--- config.mk ---
export PLATFORM = asap7
export DESIGN_NAME = muldiv_iter
export DESIGN_NICKNAME = d
export VERILOG_FILES = /design/src/rtl/muldiv_iter.sv
export SDC_FILE = /design/constraint.sdc
export NUM_CORES = 1
export LEC_CHECK = 0
export BUFFER_PORTS_ARGS = -buffer_cell BUFx2_ASAP7_75t_R
export CAP_MARGIN = 0
export CELL_PAD_IN_SITES_DETAIL_PLACEMENT = 2
export CELL_PAD_IN_SITES_GLOBAL_PLACEMENT = 2
export CORE_MARGIN = 1.2
export CORE_UTILIZATION = 42
export CORNER = TC
export DETAILED_ROUTE_END_ITERATION = 10
export GPL_TIMING_DRIVEN = 0
export HOLD_SLACK_MARGIN = 15.0
export PLACE_DENSITY_LB_ADDON = 0.1
export RECOVER_POWER = 25
export SLEW_MARGIN = 40
export SYNTH_ARGS = -nofsm -noshare
export SYNTH_HDL_FRONTEND = slang
export SYNTH_SLANG_ARGS = --single-unit
--- constraint.sdc ---
# times in ps, capacitances in fF
create_clock -name clk -period 824 [get_ports clk]
set_clock_uncertainty 20 [all_clocks]
set_input_delay 82.4 -clock clk [delete_from_list [all_inputs] [get_ports clk]]
set_output_delay 82.4 -clock clk [all_outputs]
set_load 2 [all_outputs]
--- src/rtl/muldiv_iter.sv ---
// Iterative RV32M multiply/divide unit: one radix-2 shift-add or restoring
// shift-subtract step per clock, with sign fix-up and a start/busy/done handshake.
module muldiv_iter #(
  parameter int WIDTH = 32
) (
  input  logic             clk,
  input  logic             rst_n,
  input  logic             start,
  input  logic [WIDTH-1:0] A,
  input  logic [WIDTH-1:0] B,
  input  logic [2:0]       funct3,
  output logic             busy,
  output logic             done,
  output logic [WIDTH-1:0] Result
);

  localparam int CW = (WIDTH > 1) ? $clog2(WIDTH) : 1;

  localparam logic [1:0] S_IDLE = 2'd0;
  localparam logic [1:0] S_RUN  = 2'd1;
  localparam logic [1:0] S_FIX  = 2'd2;
  localparam logic [1:0] S_DONE = 2'd3;

  logic [1:0]       r_state;
  logic [CW-1:0]    r_cnt;
  logic [2:0]       r_f3;
  logic [WIDTH-1:0] r_hi;
  logic [WIDTH-1:0] r_lo;
  logic [WIDTH-1:0] r_opb;
  logic             r_neg_p;
  logic             r_neg_q;
  logic             r_neg_r;

  logic             w_accept;
  logic             w_sa;
  logic             w_sb;
  logic [WIDTH-1:0] w_amag;
  logic [WIDTH-1:0] w_bmag;
  logic [WIDTH-1:0] w_addend;
  logic [WIDTH:0]   w_sum;
  logic [WIDTH:0]   w_trial;
  logic [2*WIDTH-1:0] w_prod;
  logic [2*WIDTH-1:0] w_prod_fix;
  logic [WIDTH-1:0] w_quo;
  logic [WIDTH-1:0] w_rem;
  logic [WIDTH-1:0] w_fix_res;

  assign busy     = (r_state != S_IDLE);
  assign done     = (r_state == S_DONE);
  assign w_accept = start && ((r_state == S_IDLE) || (r_state == S_DONE));

  // rs1 is signed for MULH, MULHSU, DIV, REM; rs2 only for MULH, DIV, REM
  assign w_sa   = A[WIDTH-1] && ((funct3 == 3'b001) || (funct3 == 3'b010) ||
                                 (funct3 == 3'b100) || (funct3 == 3'b110));
  assign w_sb   = B[WIDTH-1] && ((funct3 == 3'b001) || (funct3 == 3'b100) ||
                                 (funct3 == 3'b110));
  assign w_amag = w_sa ? (~A + WIDTH'(1)) : A;
  assign w_bmag = w_sb ? (~B + WIDTH'(1)) : B;

  assign w_addend = r_lo[0] ? r_opb : '0;
  assign w_sum    = {1'b0, r_hi} + {1'b0, w_addend};
  assign w_trial  = {r_hi, r_lo[WIDTH-1]} - {1'b0, r_opb};

  assign w_prod     = {r_hi, r_lo};
  assign w_prod_fix = r_neg_p ? (~w_prod + (2*WIDTH)'(1)) : w_prod;
  assign w_quo      = r_neg_q ? (~r_lo + WIDTH'(1)) : r_lo;
  assign w_rem      = r_neg_r ? (~r_hi + WIDTH'(1)) : r_hi;

  always_comb begin
    w_fix_res = '0;
    case (r_f3)
      3'b000:                 w_fix_res = w_prod_fix[WIDTH-1:0];
      3'b001, 3'b010, 3'b011: w_fix_res = w_prod_fix[2*WIDTH-1:WIDTH];
      3'b100, 3'b101:         w_fix_res = w_quo;
      default:                w_fix_res = w_rem;
    endcase
  end

  always_ff @(posedge clk or negedge rst_n) begin
    if (!rst_n) begin
      r_state <= S_IDLE;
      r_cnt   <= '0;
      r_f3    <= '0;
      r_hi    <= '0;
      r_lo    <= '0;
      r_opb   <= '0;
      r_neg_p <= 1'b0;
      r_neg_q <= 1'b0;
      r_neg_r <= 1'b0;
      Result  <= '0;
    end else begin
      case (r_state)
        S_RUN: begin
          if (r_f3[2]) begin
            // Restoring divide: keep the difference only when it did not borrow
            if (!w_trial[WIDTH]) begin
              r_hi <= w_trial[WIDTH-1:0];
              r_lo <= {r_lo[WIDTH-2:0], 1'b1};
            end else begin
              r_hi <= {r_hi[WIDTH-2:0], r_lo[WIDTH-1]};
              r_lo <= {r_lo[WIDTH-2:0], 1'b0};
            end
          end else begin
            r_hi <= w_sum[WIDTH:1];
            r_lo <= {w_sum[0], r_lo[WIDTH-1:1]};
          end
          r_cnt <= r_cnt + CW'(1);
          if (r_cnt == CW'(WIDTH - 1)) begin
            r_state <= S_FIX;
          end
        end
        S_FIX: begin
          Result  <= w_fix_res;
          r_state <= S_DONE;
        end
        default: begin
          if (w_accept) begin
            r_f3    <= funct3;
            r_cnt   <= '0;
            r_hi    <= '0;
            r_lo    <= funct3[2] ? w_amag : w_bmag;
            r_opb   <= funct3[2] ? w_bmag : w_amag;
            r_neg_p <= w_sa ^ w_sb;
            // Divide by zero keeps the all-ones quotient regardless of signs
            r_neg_q <= (w_sa ^ w_sb) && (B != '0);
            r_neg_r <= w_sa;
            r_state <= S_RUN;
          end else begin
            r_state <= S_IDLE;
          end
        end
      endcase
    end
  end

endmodule

After elaboration in Yosys (flattened, before gate mapping). Cells that the tools add are included.

Add/subtract/negate cells: 8. Muxes and demuxes: 22. Reduce and logical (&&, ||, !) cells: 20. Bitwise operators: 8. Equality and inequality tests: 14.

Operator list (number): two-way mux 32 bit (12); adder 32 x 1 -> 32 bit, second input constant (4); inverter 32 bit (4); case mux 32 bit (2 select lines) (2); case mux 32 bit (3 select lines) (1); adder 64 x 1 -> 64 bit, second input constant (1); two-way mux 64 bit (1); inverter 64 bit (1); adder 32 x 32 -> 33 bit (1); subtractor 33 x 32 -> 33 bit (1); nonzero test 32 bit (1); == test 3 bit, second input constant (4); case mux 5 bit (2 select lines) (1); == test 3 x 2 -> 1 bit, second input constant (3); == test 3 x 1 -> 1 bit, second input constant (2); logical OR 1 bit (6); adder 5 x 1 -> 5 bit, second input constant (1); == test 5 bit, second input constant (1); two-way mux 5 bit (1); == test 2 bit, second input constant (2); logical AND 1 bit (4); case mux 2 bit (2 select lines) (1); AND reduction 2 bit (2); nonzero test 2 bit (2); 10 further kinds (13).

Word-level logic and storage cells: 82. Flip-flop bits (word level): 141. Input port bits: 70. Output and inout bits: 34.

Logic depth before layout (Yosys ltp). Gate-level depths: netlist of run 1.

Word-level depth: 9. Gate-level depth with buffers: 16. Mapped depth without buffers: 13.

Worst setup path after synthesis of run 1. OpenSTA, ideal clock, no wires.

Kind: reg-to-reg. Start: register r_lo[0]. End: register r_hi[25]. Path buffers: 5. Path slack: 231.6 ps. Period minus slack after synthesis: 592.4 ps. Cell stages (with the launch flop): 17. Library setup time: 21.4 ps. Data required time: 782.6 ps. Arrival time: 551.1 ps. Cells stage by stage: DFFASRHQNx1 -> BUFx2 -> BUFx2 -> BUFx2 -> BUFx2 -> BUFx2 -> OR3x1 -> FAx1 -> AND2x2 -> MAJx2 -> AO22x1 -> AOI21x1 -> OAI21x1 -> AOI21x1 -> OA21x2 -> XNOR2x2 -> AO221x1.

Cells in the longest elaborated chain, start to end: 4.

RTL lines: from (decl) (RTL line 28) `logic [WIDTH-1:0] r_lo;`; from (signal assigned) (RTL line 98) `r_lo <= {r_lo[WIDTH-2:0], 1'b1};`; from (signal assigned) (RTL line 101) `r_lo <= {r_lo[WIDTH-2:0], 1'b0};`; from (signal assigned) (RTL line 105) `r_lo <= {w_sum[0], r_lo[WIDTH-1:1]};`; two-way mux 32 bit (RTL line 60) `assign w_addend = r_lo[0] ? r_opb : '0;`; adder 32 x 32 -> 33 bit (RTL line 61) `assign w_sum = {1'b0, r_hi} + {1'b0, w_addend};`; two-way mux 32 bit (RTL line 94) `if (r_f3[2]) begin`; case mux 32 bit (2 select lines) (RTL line 92) `case (r_state)`; to (signal assigned) (RTL line 97) `r_hi <= w_trial[WIDTH-1:0];`; to (signal assigned) (RTL line 100) `r_hi <= {r_hi[WIDTH-2:0], r_lo[WIDTH-1]};`; to (signal assigned) (RTL line 104) `r_hi <= w_sum[WIDTH:1];`; to (decl) (RTL line 27) `logic [WIDTH-1:0] r_hi;`.

Every way passes these cells. A chain may end at the register's enable or synchronous reset.

Final worst setup path of run 1. Same ends and word-level chain as after synthesis.

==> metrics, run 1 <==
status completed; Fillers 4466; Crit path required time approximately 860 ps; worst-margin pin slew 306 ps; GP Congestion 0.643; Slowest-stage cell, CP BUFx2; routed length per placed instance 3.96 um; WS Path Type reg2reg; Fmax roughly 1400 MHz; CP Buf/Inv Count 5; critical-path cell list BUFx2 > BUFx2 > BUFx2 > BUFx2 > BUFx2 > OR3x1 > FAx1 > AND2x2 > MAJx2 > AO22x1 > AOI21x1 > OAI21x1 > AOI21x1 > OA21x2 > XNOR2x2 > AO221x1; largest family of logic cells by synthesized area compound AO/OA/AOI/OAI gates; Post-synth ARST share 1.00; Clk pwr share 0.076; num rows 94; compound-gate portion of the synthesized area 0.302; dpl cell area 295 um2; worst r2r src r_lo[0]$_DFFE_PN0P_; most common cell after layout, fill and taps aside BUFx2; ANT cells 0; proportion of layout cells with a drive suffix above 1 0.437; port buffer count slightly above 100; Clock Latency Late Sink about 90 ps; P per Cell Area 11400 nW/um2; DP HPWL roughly 8800 um; io pins about 100; final WL 11000 um; Worst-path clk slew 14 ps; setup_tns 0 ps; sw power 1.62 mW; FF-to-FF path depth 16; fin nets 2603; startpoint types flip-flop; fin crit share 0.887; Die X 27.9 um; XOR/XNOR share of the synthesized area 0.181; count of final hold-check violations 0; Synthesis Warnings 1; grt ovf 0; largest net degree at the start of global routing between 60 and 70; post-synthesis simple-gate area fraction 0.228; adder-cell share of the synthesized area 0.0144; switch share 0.471; Critical Path AT 771 ps; combinational power share 0.798; stages on the worst setup path 16; worst setup path end r_hi[25]$_DFFE_PN0P_; htree depth 4; clock buffer depth 2; 1st-iter DRT viols 568; All-Layer GR Usage 0.163; CTS tree done; worst vdd ir 2790 uV; Vias/cell 9.10; crit path from r_lo[0]$_DFFE_PN0P_; Die Y-Extent between 20 and 30 um; most used cell, CP BUFx2; slowest cell delay on critical path 55 ps; vias in the first global route about 22000; Mapped Area roughly 270 um2; maxcap violations 0; final setup fails 0; P&R area growth vs syn 10.3%; most frequent cells in the layout 302 x BUFx2, 254 x AO21x1, 234 x XNOR2x2; Int Pwr 1.82 mW; syn_area_per_cell 0.121 um2; Mapped Cells 2262; FF-to-FF End r_hi[25]$_DFFE_PN0P_; Most used DFF post-synth DFFASRHQNx1; CP max FO 10; Final Cell Area 302 um2; clock root cell BUFx8; Worst Hold Class in2reg; Routed Antenna Nets 0; Tmin final 731 ps; Crit. End Element flip-flop; static leakage 227 nW; via count 25300; post_cts resized 0; Slew Viols, Final 0; Initial Util 0.423; CTS buffer count 17; crit-path leading delay family buffers and inverters; Yosys reg bits 141; TritonRoute pass-1 iters 4; sequential element share of the synthesized area 0.195; max_slew headroom 0.0439; first-pass GRT wire length 15200 um; post-CTS setup buffers 0; DRC errors left 0; Flop pwr share 0.126; Synth cell types 47; flop-to-flop setup slack a little over 90 ps; full die area 780 um2; RSZ-0062 raised after global routing false; total core area 647 um2; Sink Count 141
worst min-delay path by stage:
stage | from | end | slack (ps) | depth (start not counted)
3_5_place_dp | Result[28]$_DFFE_PN0P_ | Result[28]$_DFFE_PN0P_ | 40 | 1
4_1_cts | funct3[1] | r_f3[1]$_DFFE_PN0P_ | 16 | 3
3_3_place_gp | Result[28]$_DFFE_PN0P_ | Result[28]$_DFFE_PN0P_ | 38 | 1
2_1_floorplan | Result[28]$_DFFE_PN0P_ | Result[28]$_DFFE_PN0P_ | 36 | 1
5_1_grt | funct3[1] | r_f3[1]$_DFFE_PN0P_ | 19 | 3
6_report | funct3[1] | r_f3[1]$_DFFE_PN0P_ | 22 | 3
area by class of cell:
| type | instances | area [um2] | area share |
|---|---|---|---|
| Tie cell | 141 | 6.17 | 0.0204 |
| Sequential cell | 141 | 53.5 | 0.177 |
| Clock inverter | 11 | 1.04 | 0.00343 |
| Inverter | 151 | 6.60 | 0.0219 |
| Timing Repair Buffer | 110 | 8.41 | 0.0279 |
| Clock buffer | 20 | 5.79 | 0.0192 |
| Buffer | 204 | 15.1 | 0.0499 |
| Multi-Input combinational cell | 1765 | 199 | 0.658 |
| Tap cell | 236 | 6.88 | 0.0228 |
cells by family (layout without fill, tap and decap cells):
| family | count (synthesis) | count (layout) |
|---|---|---|
| AO/OA/AOI/OAI | 740 | 740 |
| XOR/XNOR | 307 | 307 |
| adder cells (fa/ha/maj) | 29 | 29 |
| buffers and inverters | 355 | 496 |
| flip-flops | 141 | 141 |
| other | 1 | 141 |
| AND/OR/NAND/NOR | 689 | 689 |
repair_timing:
action / in CTS / in global routing
hold buffers: 5 / 0
endpoints found under the setup margin: 0 / 0
endpoints found under the hold margin: 32 / 0
stage by stage:
step                      power, mW  instances   util  hold slack, ps  setup WS (ps)
after floorplan                2.63       2402      -            36.0            232
after global placement         3.10       2741  0.455            38.5            123
after detailed placement       3.14       2743  0.457            40.3            116
after CTS                      3.41       2779  0.468            15.9            113
after global routing           3.53       2779  0.467            19.4           86.2
final                          3.44       2779  0.467            21.7           93.2
state kept, by name (all words and copies together), names as in the netlist:
name / flops
Result: 32
r_hi: 32
r_lo: 32
r_opb: 32
r_cnt: 5
r_f3: 3
r_state: 2
r_neg_p: 1
r_neg_q: 1
r_neg_r: 1
worst min-delay path: stages:
cell	delay, ps
BUFx2	15
BUFx2	21
AO21x1	21
metal layers:
metal,wire (um),part of all wire,GRT usage,vias to the layer above
M7,0,0,0,-
M6,14,0.0013,0,0
M5,353,0.032,0.0386,11
M4,1200,0.11,0.0437,201
M3,5240,0.48,0.328,1862
M2,4200,0.38,0.381,14800
M1,-,-,-,8418
power groups by stage:
stage / combinational [mW] / clock (mW) / sequential, mW
after global placement: 2.67 / 0 / 0.434
after floorplan: 2.21 / 0 / 0.418
after global routing: 2.82 / 0.270 / 0.439
after CTS: 2.71 / 0.262 / 0.432
final: 2.75 / 0.261 / 0.434
after detailed placement: 2.70 / 0 / 0.436
cells in the mapped netlist (11+ instances only):
cell	instances	share of area
OA21x2	119	0.044
AND2x2	160	0.051
XOR2x2	59	0.035
AOI21x1	54	0.023
AO221x1	65	0.035
BUFx2	193	0.051
OR4x1	29	0.011
OAI21x1	47	0.020
MAJx2	27	0.013
NAND2x1	109	0.035
AND3x1	87	0.028
NOR2x1	92	0.029
AND5x1	15	0.0064
AO22x1	16	0.0077
AO32x1	50	0.021
XNOR2x1	14	0.0089
AND4x1	44	0.016
OR2x2	45	0.014
OR5x1	11	0.0047
DFFASRHQNx1	141	0.20
XNOR2x2	234	0.14
INVx1	151	0.024
OR3x1	91	0.029
AO21x1	254	0.081
OA211x2	74	0.032
Power figures use the tool's default switching activity.
==> inputs of run 2 (changes only) <==
--- a/config.mk
+++ b/config.mk
@@ -13,7 +13,6 @@
 export CORE_UTILIZATION = 42
 export CORNER = TC
 export DETAILED_ROUTE_END_ITERATION = 10
-export GPL_TIMING_DRIVEN = 0
 export HOLD_SLACK_MARGIN = 15.0
 export PLACE_DENSITY_LB_ADDON = 0.1
 export RECOVER_POWER = 25
==> run 2 against run 1 <==
Effect of this change:
- cell area decreased by 2.8%
- final cell count decreased by 5.8%
- fmax increased by 14%
- die area unchanged
- core utilization decreased by 1.3 points
- sequential power increased by 44%
- sequential cell count unchanged
- wire length decreased by 12%
- register-to-register slack improved by 92 ps
- first-iteration DRC count decreased by 11%
- clock-buffer cell count decreased by 2
==> metrics, run 2 (synthesized netlist as in run 1, its figures left out) <==
DRC errors left 0 (unchanged); All-Layer GR Usage 0.143 (-0.0202); setup_tns 0 ps (unchanged); most common cell after layout, fill and taps aside AO21x1; M4 Track Usage GR 0.0293 (-0.0144); Critical Path AT 694 ps (-77 ps); CTS buffer count 17 (unchanged); M4 wire len 749 um (-37%); full die area 780 um2 (unchanged); combinational power share 0.729 (-0.069); clock buffer depth 2 (unchanged); Fillers 4250 (-4.8%); most frequent cells in the layout 254 x AO21x1, 234 x XNOR2x2, 160 x AND2x2; switch share 0.463 (-0.00842); DRT M2 WL 3870 um (-7.9%); status completed; WS Path Type reg2reg; Int Pwr 1.78 mW (-2.4%); fin crit share 0.775 (-0.112); grt ovf 0 (unchanged); Worst-path clk slew 14 ps (about the same); routed wl M3 4850 um (-7.5%); CTS tree done; final setup fails 0 (unchanged); Fmax 1570 MHz (+14%); P&R area growth vs syn 7.25%; Initial Util 0.423 (unchanged); critical-path cell list INVx1 > AO22x1 > AO221x1 > OA211x2 > AOI21x1 > AND5x1 > OR3x2 > AND3x1 > XNOR2x2 > AO222x2; Vias/cell 8.94 (-1.7%); maxcap violations 0 (unchanged); post_cts resized 0 (unchanged); Tot Pwr 3.31 mW (-4.0%); total core area 647 um2 (unchanged); first-pass GRT wire length 13600 um (-10%); count of final hold-check violations 0 (unchanged); num rows 94 (unchanged); Die X 27.9 um (unchanged); post-CTS setup buffers 0 (unchanged); DP HPWL 7360 um (-17%); clock root cell BUFx8; Sink Count 141 (unchanged); 1st-iter DRT viols 508 (-11%); static leakage 219 nW (-3.3%); TritonRoute pass-1 iters 4 (unchanged); io pins 104 (unchanged); RSZ-0062 raised after global routing false; fin nets 2442 (-6.2%); Slew Viols, Final 0 (unchanged); busiest layer in global routing M2; Tmin final 639 ps (-92.0 ps); Routed Antenna Nets 0 (unchanged); Die Y-Extent 27.9 um (unchanged); GP Congestion 0.621 (-3.4%); P per Cell Area 11300 nW/um2 (-1.2%); htree depth 4 (unchanged); ANT cells 0 (unchanged); FF-to-FF path depth 10 (-6); routed length per placed instance 3.68 um (-7.0%); Clk pwr share 0.082 (+0.006); largest net degree at the start of global routing 97 (+54%); M3 Track Usage GR 0.300 (-0.0286); Worst Hold Class in2reg; M2 GRT Util 0.338 (-0.0434); cts hold-fix bufs 4 (-1); WHS Path Cells 4 (+1); Clock Latency Late Sink 90 ps (+2 ps); worst vdd ir 2820 uV (+0.85%); worst-margin pin slew 221 ps (-85.1 ps); Crit. End Element flip-flop; slowest cell delay on critical path 123 ps (+68 ps); CP max FO 34 (+24); startpoint types flip-flop; Slowest-stage cell, CP DFFASRHQNx1; vias in the first global route 20900 (-6.1%); port buffer count 103 (unchanged); max_slew headroom 0.310 (+0.266); sw power 1.53 mW (-5.7%); Crit path required time 880 ps (+15 ps); final WL 9650 um (-12%); Flop pwr share 0.189 (+0.063); proportion of layout cells with a drive suffix above 1 0.400 (-0.0370); via count 23400 (-7.4%)
[run 2: path summary, 6_finish.rpt]
path                                   startpoint                     end  slack (ps)
max in group asynchronous                   rst_n   r_opb[30]$_DFFE_PN0P_         543
min                                          B[0]    r_opb[0]$_DFFE_PN0P_          27
max reg2reg                  r_hi[12]$_DFFE_PN0P_    r_hi[10]$_DFFE_PN0P_         185
max                          r_hi[12]$_DFFE_PN0P_    r_hi[10]$_DFFE_PN0P_         185
min in group asynchronous                   rst_n    r_hi[22]$_DFFE_PN0P_          32
min reg2reg                Result[28]$_DFFE_PN0P_  Result[28]$_DFFE_PN0P_          42
[run 2: through the flow]
step	instances	worst slack [ps]	area, um2	util	hold WS (ps)
after CTS	2609	195	292	0.451	18.0
after global routing	2619	172	294	0.454	22.4
after detailed placement	2573	183	284	0.438	42.9
after global placement	2561	193	282	0.436	41.3
after floorplan	2402	232	280	-	36.0
final	2619	185	294	0.454	26.6
[run 2: critical path: cells and delay by family, from the launching register on]
family | cells | cell delay (ps)
AOI/OAI and AO/OA | 5 | 187
xor gates and xnor gates | 1 | 36
buffers and inverters | 1 | 79
DFF | 1 | 123
and+or+nand+nor | 3 | 174
[run 2: power by group through the flow]
stage	registers [mW]	logic [mW]	clock network, mW
2_1_floorplan	0.418	2.21	0
3_3_place_gp	0.620	2.32	0
3_5_place_dp	0.624	2.37	0
4_1_cts	0.620	2.38	0.272
5_1_grt	0.633	2.49	0.280
6_report	0.624	2.41	0.271
[run 2: area by class of cell]
cell class	count	area [um2]	area share
tap	236	6.88	0.0234
inverter	151	6.63	0.0226
multi-input combinational	1765	199	0.676
clock inverter	14	2.41	0.00819
timing repair buffer	153	14.0	0.0476
clock buffer	18	5.48	0.0187
tie	141	6.17	0.0210
sequential	141	53.5	0.182
[run 2: layer usage]
| metal | vias up | part of all wire |
|---|---|---|
| M6 | 0 | 0 |
| M7 | - | 0 |
| M5 | 0 | 0.019 |
| M4 | 124 | 0.078 |
| M3 | 1361 | 0.50 |
| M1 | 8098 | - |
| M2 | 13800 | 0.40 |
==> inputs of run 3 (changes only) <==
--- a/config.mk
+++ b/config.mk
@@ -5,12 +5,13 @@
 export SDC_FILE = /design/constraint.sdc
 export NUM_CORES = 1
 export LEC_CHECK = 0
+export ABC_AREA = 1
 export BUFFER_PORTS_ARGS = -buffer_cell BUFx2_ASAP7_75t_R
 export CAP_MARGIN = 0
 export CELL_PAD_IN_SITES_DETAIL_PLACEMENT = 2
 export CELL_PAD_IN_SITES_GLOBAL_PLACEMENT = 2
 export CORE_MARGIN = 1.2
-export CORE_UTILIZATION = 42
+export CORE_UTILIZATION = 37
 export CORNER = TC
 export DETAILED_ROUTE_END_ITERATION = 10
 export HOLD_SLACK_MARGIN = 15.0
==> constraint.sdc (replaced) <==
# times in ps, capacitances in fF
create_clock -name clk -period 550 [get_ports clk]
set_clock_uncertainty 20 [all_clocks]
set_input_delay 55 -clock clk [delete_from_list [all_inputs] [get_ports clk]]
set_output_delay 55 -clock clk [all_outputs]
set_load 2 [all_outputs]
==> run 3 against run 2 <==
Effect of this change:
- worst setup slack worse by 140 ps
- via count up 17%
- cell area up 21%
- clock power up 48%
- sequential share of layout area down 3.1 points
- combinational power up 86%
- non-clock buffer count up 153
- fmax up 27%
- sequential power up 27%
- final cell count up 32%
- total power up 72%
- largest cell class unchanged
==> metrics, run 3 <==
io pins 104 (unchanged); adder-cell share of the synthesized area 0.00168 (-0.0127); num rows 108 (+15%); WHS Path Cells 5 (+1); P per Cell Area 16000 nW/um2 (+42%); CTS buffer count 17 (unchanged); post_cts resized 0 (unchanged); full die area 1010 um2 (+30%); Clock Latency Late Sink 88 ps (-2 ps); vias in the first global route 25300 (+21%); CTS tree done; Sink Count 141 (unchanged); Synthesis Warnings 1 (unchanged); post-synthesis simple-gate area fraction 0.313 (+0.0841); sequential element share of the synthesized area 0.167 (-0.0287); count of final hold-check violations 0 (unchanged); fin crit share 0.915 (+0.140); Fmax 1990 MHz (+27%); worst vdd ir 6150 uV (+120%); GP Congestion 0.639 (+2.8%); Die Y-Extent 31.9 um (+14%); Fillers 5793 (+36%); WS Path Type reg2reg; proportion of layout cells with a drive suffix above 1 0.260 (-0.140); DRC errors left 0 (unchanged); largest family of logic cells by synthesized area compound AO/OA/AOI/OAI gates; CP Buf/Inv Count 3 (+2); most frequent cells in the layout 343 x INVx1, 338 x NOR2x1, 338 x NAND2x1; Post-synth ARST share 1.00 (unchanged); Initial Util 0.375 (-0.0486); 1st-iter DRT viols 494 (-2.8%); XOR/XNOR share of the synthesized area 0.0974 (-0.0831); Critical Path AT 543 ps (-151 ps); fin nets 3257 (+33%); Yosys reg bits 141 (unchanged); first-pass GRT wire length 16800 um (+23%); Cell Count, Final, Fillers Out 3469 (+32%); worst-margin pin slew 276 ps (+55.0 ps); Vias/cell 7.89 (-12%); stages on the worst setup path 14 (+4); post-synth top area share 0.167 (-0.0287); total core area 857 um2 (+32%); Synth area leaders DFFASRHQNx1 17%, AOI21x1 10%, NAND2x1 9.2%; crit-path leading delay family simple AND/OR/NAND/NOR gates; status completed; Slowest-stage cell, CP DFFASRHQNx1; routed length per placed instance 3.42 um (-7.3%); ANT cells 0 (unchanged); Die X 31.9 um (+14%); Crit. End Element flip-flop; Mapped Area 321 um2 (+17%); Routed Antenna Nets 0 (unchanged); FF-to-FF path depth 14 (+4); slowest cell delay on critical path 97 ps (-26 ps); count leader, synth INVx1; most common cell after layout, fill and taps aside INVx1; Crit path required time 590 ps (-289 ps); startpoint types flip-flop; clock root cell BUFx8; syn_area_per_cell 0.111 um2 (-8.2%); htree depth 4 (unchanged); most used cell, CP NAND2x1; RSZ-0062 raised after global routing false; cell taking the most area after synthesis DFFASRHQNx1; DP HPWL 9770 um (+33%); grt ovf 0 (unchanged); TritonRoute pass-1 iters 4 (unchanged); max_slew headroom 0.138 (-0.172); final WL 11800 um (+23%); Most used DFF post-synth DFFASRHQNx1; largest net degree at the start of global routing 79 (-19%); Mapped Cells 2887 (+28%); compound-gate portion of the synthesized area 0.323 (+0.0205); static leakage 258 nW (+18%); port buffer count 103 (unchanged); Slew Viols, Final 0 (unchanged); setup_tns 0 ps (unchanged); CP max FO 27 (-21%); via count 27400 (+17%); Worst Hold Class in2reg; P&R area growth vs syn 10.3%; clock buffer depth 2 (unchanged); final setup fails 0 (unchanged); maxcap violations 0 (unchanged); commonest cells in the netlist 346 x INVx1, 338 x NAND2x1, 338 x NOR2x1; Placed Instances 3338 (+30%); critical-path cell list BUFx3 > OA21x2 > INVx1 > NAND2x1 > NOR2x1 > NAND2x1 > NOR2x1 > NAND2x1 > INVx2 > OAI21x1 > NAND3x1 > AOI21x1 > AOI21x1 > OAI21x1; All-Layer GR Usage 0.139 (-0.00322); Worst-path clk slew 14 ps (about the same); Synth cell types 44 (-6.4%); post-CTS setup buffers 0 (unchanged); Tmin final 503 ps (-136 ps)
-- run 3: cell count changes after synthesis, sizes merged, moves of 40 or more --
cell / before / now
XOR2: 59 / 164
OA211: 74 / 7
AO221: 65 / 13
NOR2: 92 / 356
AND2: 160 / 105
AOI21: 54 / 279
NAND2: 109 / 351
OAI21: 47 / 225
XNOR2: 248 / 31
INV: 151 / 369
OR2: 45 / 5
AO32: 50 / 5
-- run 3: power breakdown --
group,internal (mW),switching (mW),leakage (nW),total [mW]
registers,0.528,0.262,24.6,0.790
clock network,0.229,0.171,10.4,0.401
logic,1.79,2.70,223,4.49
total,2.55,3.13,258,5.68
-- run 3: cell type report --
type,count,area (um2),share of cell area
timing repair buffer,306,26.9,0.0760
clock inverter,13,1.95,0.00552
multi-input combinational,2209,236,0.665
sequential,141,53.5,0.151
tie,141,6.17,0.0174
inverter,369,16.5,0.0467
clock buffer,19,5.58,0.0158
tap,271,7.90,0.0223
-- run 3: path summary, 6_finish.rpt --
path                                     endpoint  slack, ps                  start
max reg2reg                  r_hi[28]$_DFFE_PN0P_         47    r_lo[0]$_DFFE_PN0P_
min in group asynchronous  Result[23]$_DFFE_PN0P_         36                  rst_n
min reg2reg                 Result[9]$_DFFE_PN0P_         39  Result[9]$_DFFE_PN0P_
min                          r_opb[6]$_DFFE_PN0P_         22                   A[6]
max in group asynchronous   r_opb[14]$_DFFE_PN0P_        369                  rst_n
max                          r_hi[28]$_DFFE_PN0P_         47    r_lo[0]$_DFFE_PN0P_
-- run 3: tightest hold or removal path, delay by kind of cell --
kind            cells  cell delay (ps)
compound gates      1               23
xor+xnor            1               26
buf+inv             3               37
-- run 3: through the flow --
step,power (mW),hold slack (ps),worst slack [ps],util,cell area [um2]
detailed placement,5.16,39.3,55.0,0.394,337
floorplan,4.44,13.8,109,-,327
global placement,5.10,39.0,59.0,0.393,336
finish,5.68,21.9,46.7,0.414,354
CTS,5.61,16.9,45.0,0.410,352
global route,5.88,18.9,28.4,0.414,354
-- run 3: routing by layer --
layer | track usage | part of all wire | routed length, um
M5 | 0.0170 | 0.013 | 157
M2 | 0.331 | 0.42 | 4940
M3 | 0.296 | 0.50 | 5960
M6 | 0 | 0 | 0
M4 | 0.0268 | 0.067 | 789
M7 | 0 | 0 | 0
-- run 3: what timing repair did --
action | 4_1_cts | 5_1_grt
setup endpoints to repair | 0 | 0
hold buffers | 91 | 0
hold endpoints to repair | 81 | 0
-- run 3: cell families (layout without fill, tap and decap cells) --
kind of cell	after synthesis	in the layout
other	1	141
DFF	141	141
buffers and inverters	536	707
and+or+nand+nor	1067	1067
adders and majority gates	3	3
xor gates and xnor gates	195	195
AOI/OAI and AO/OA	944	944
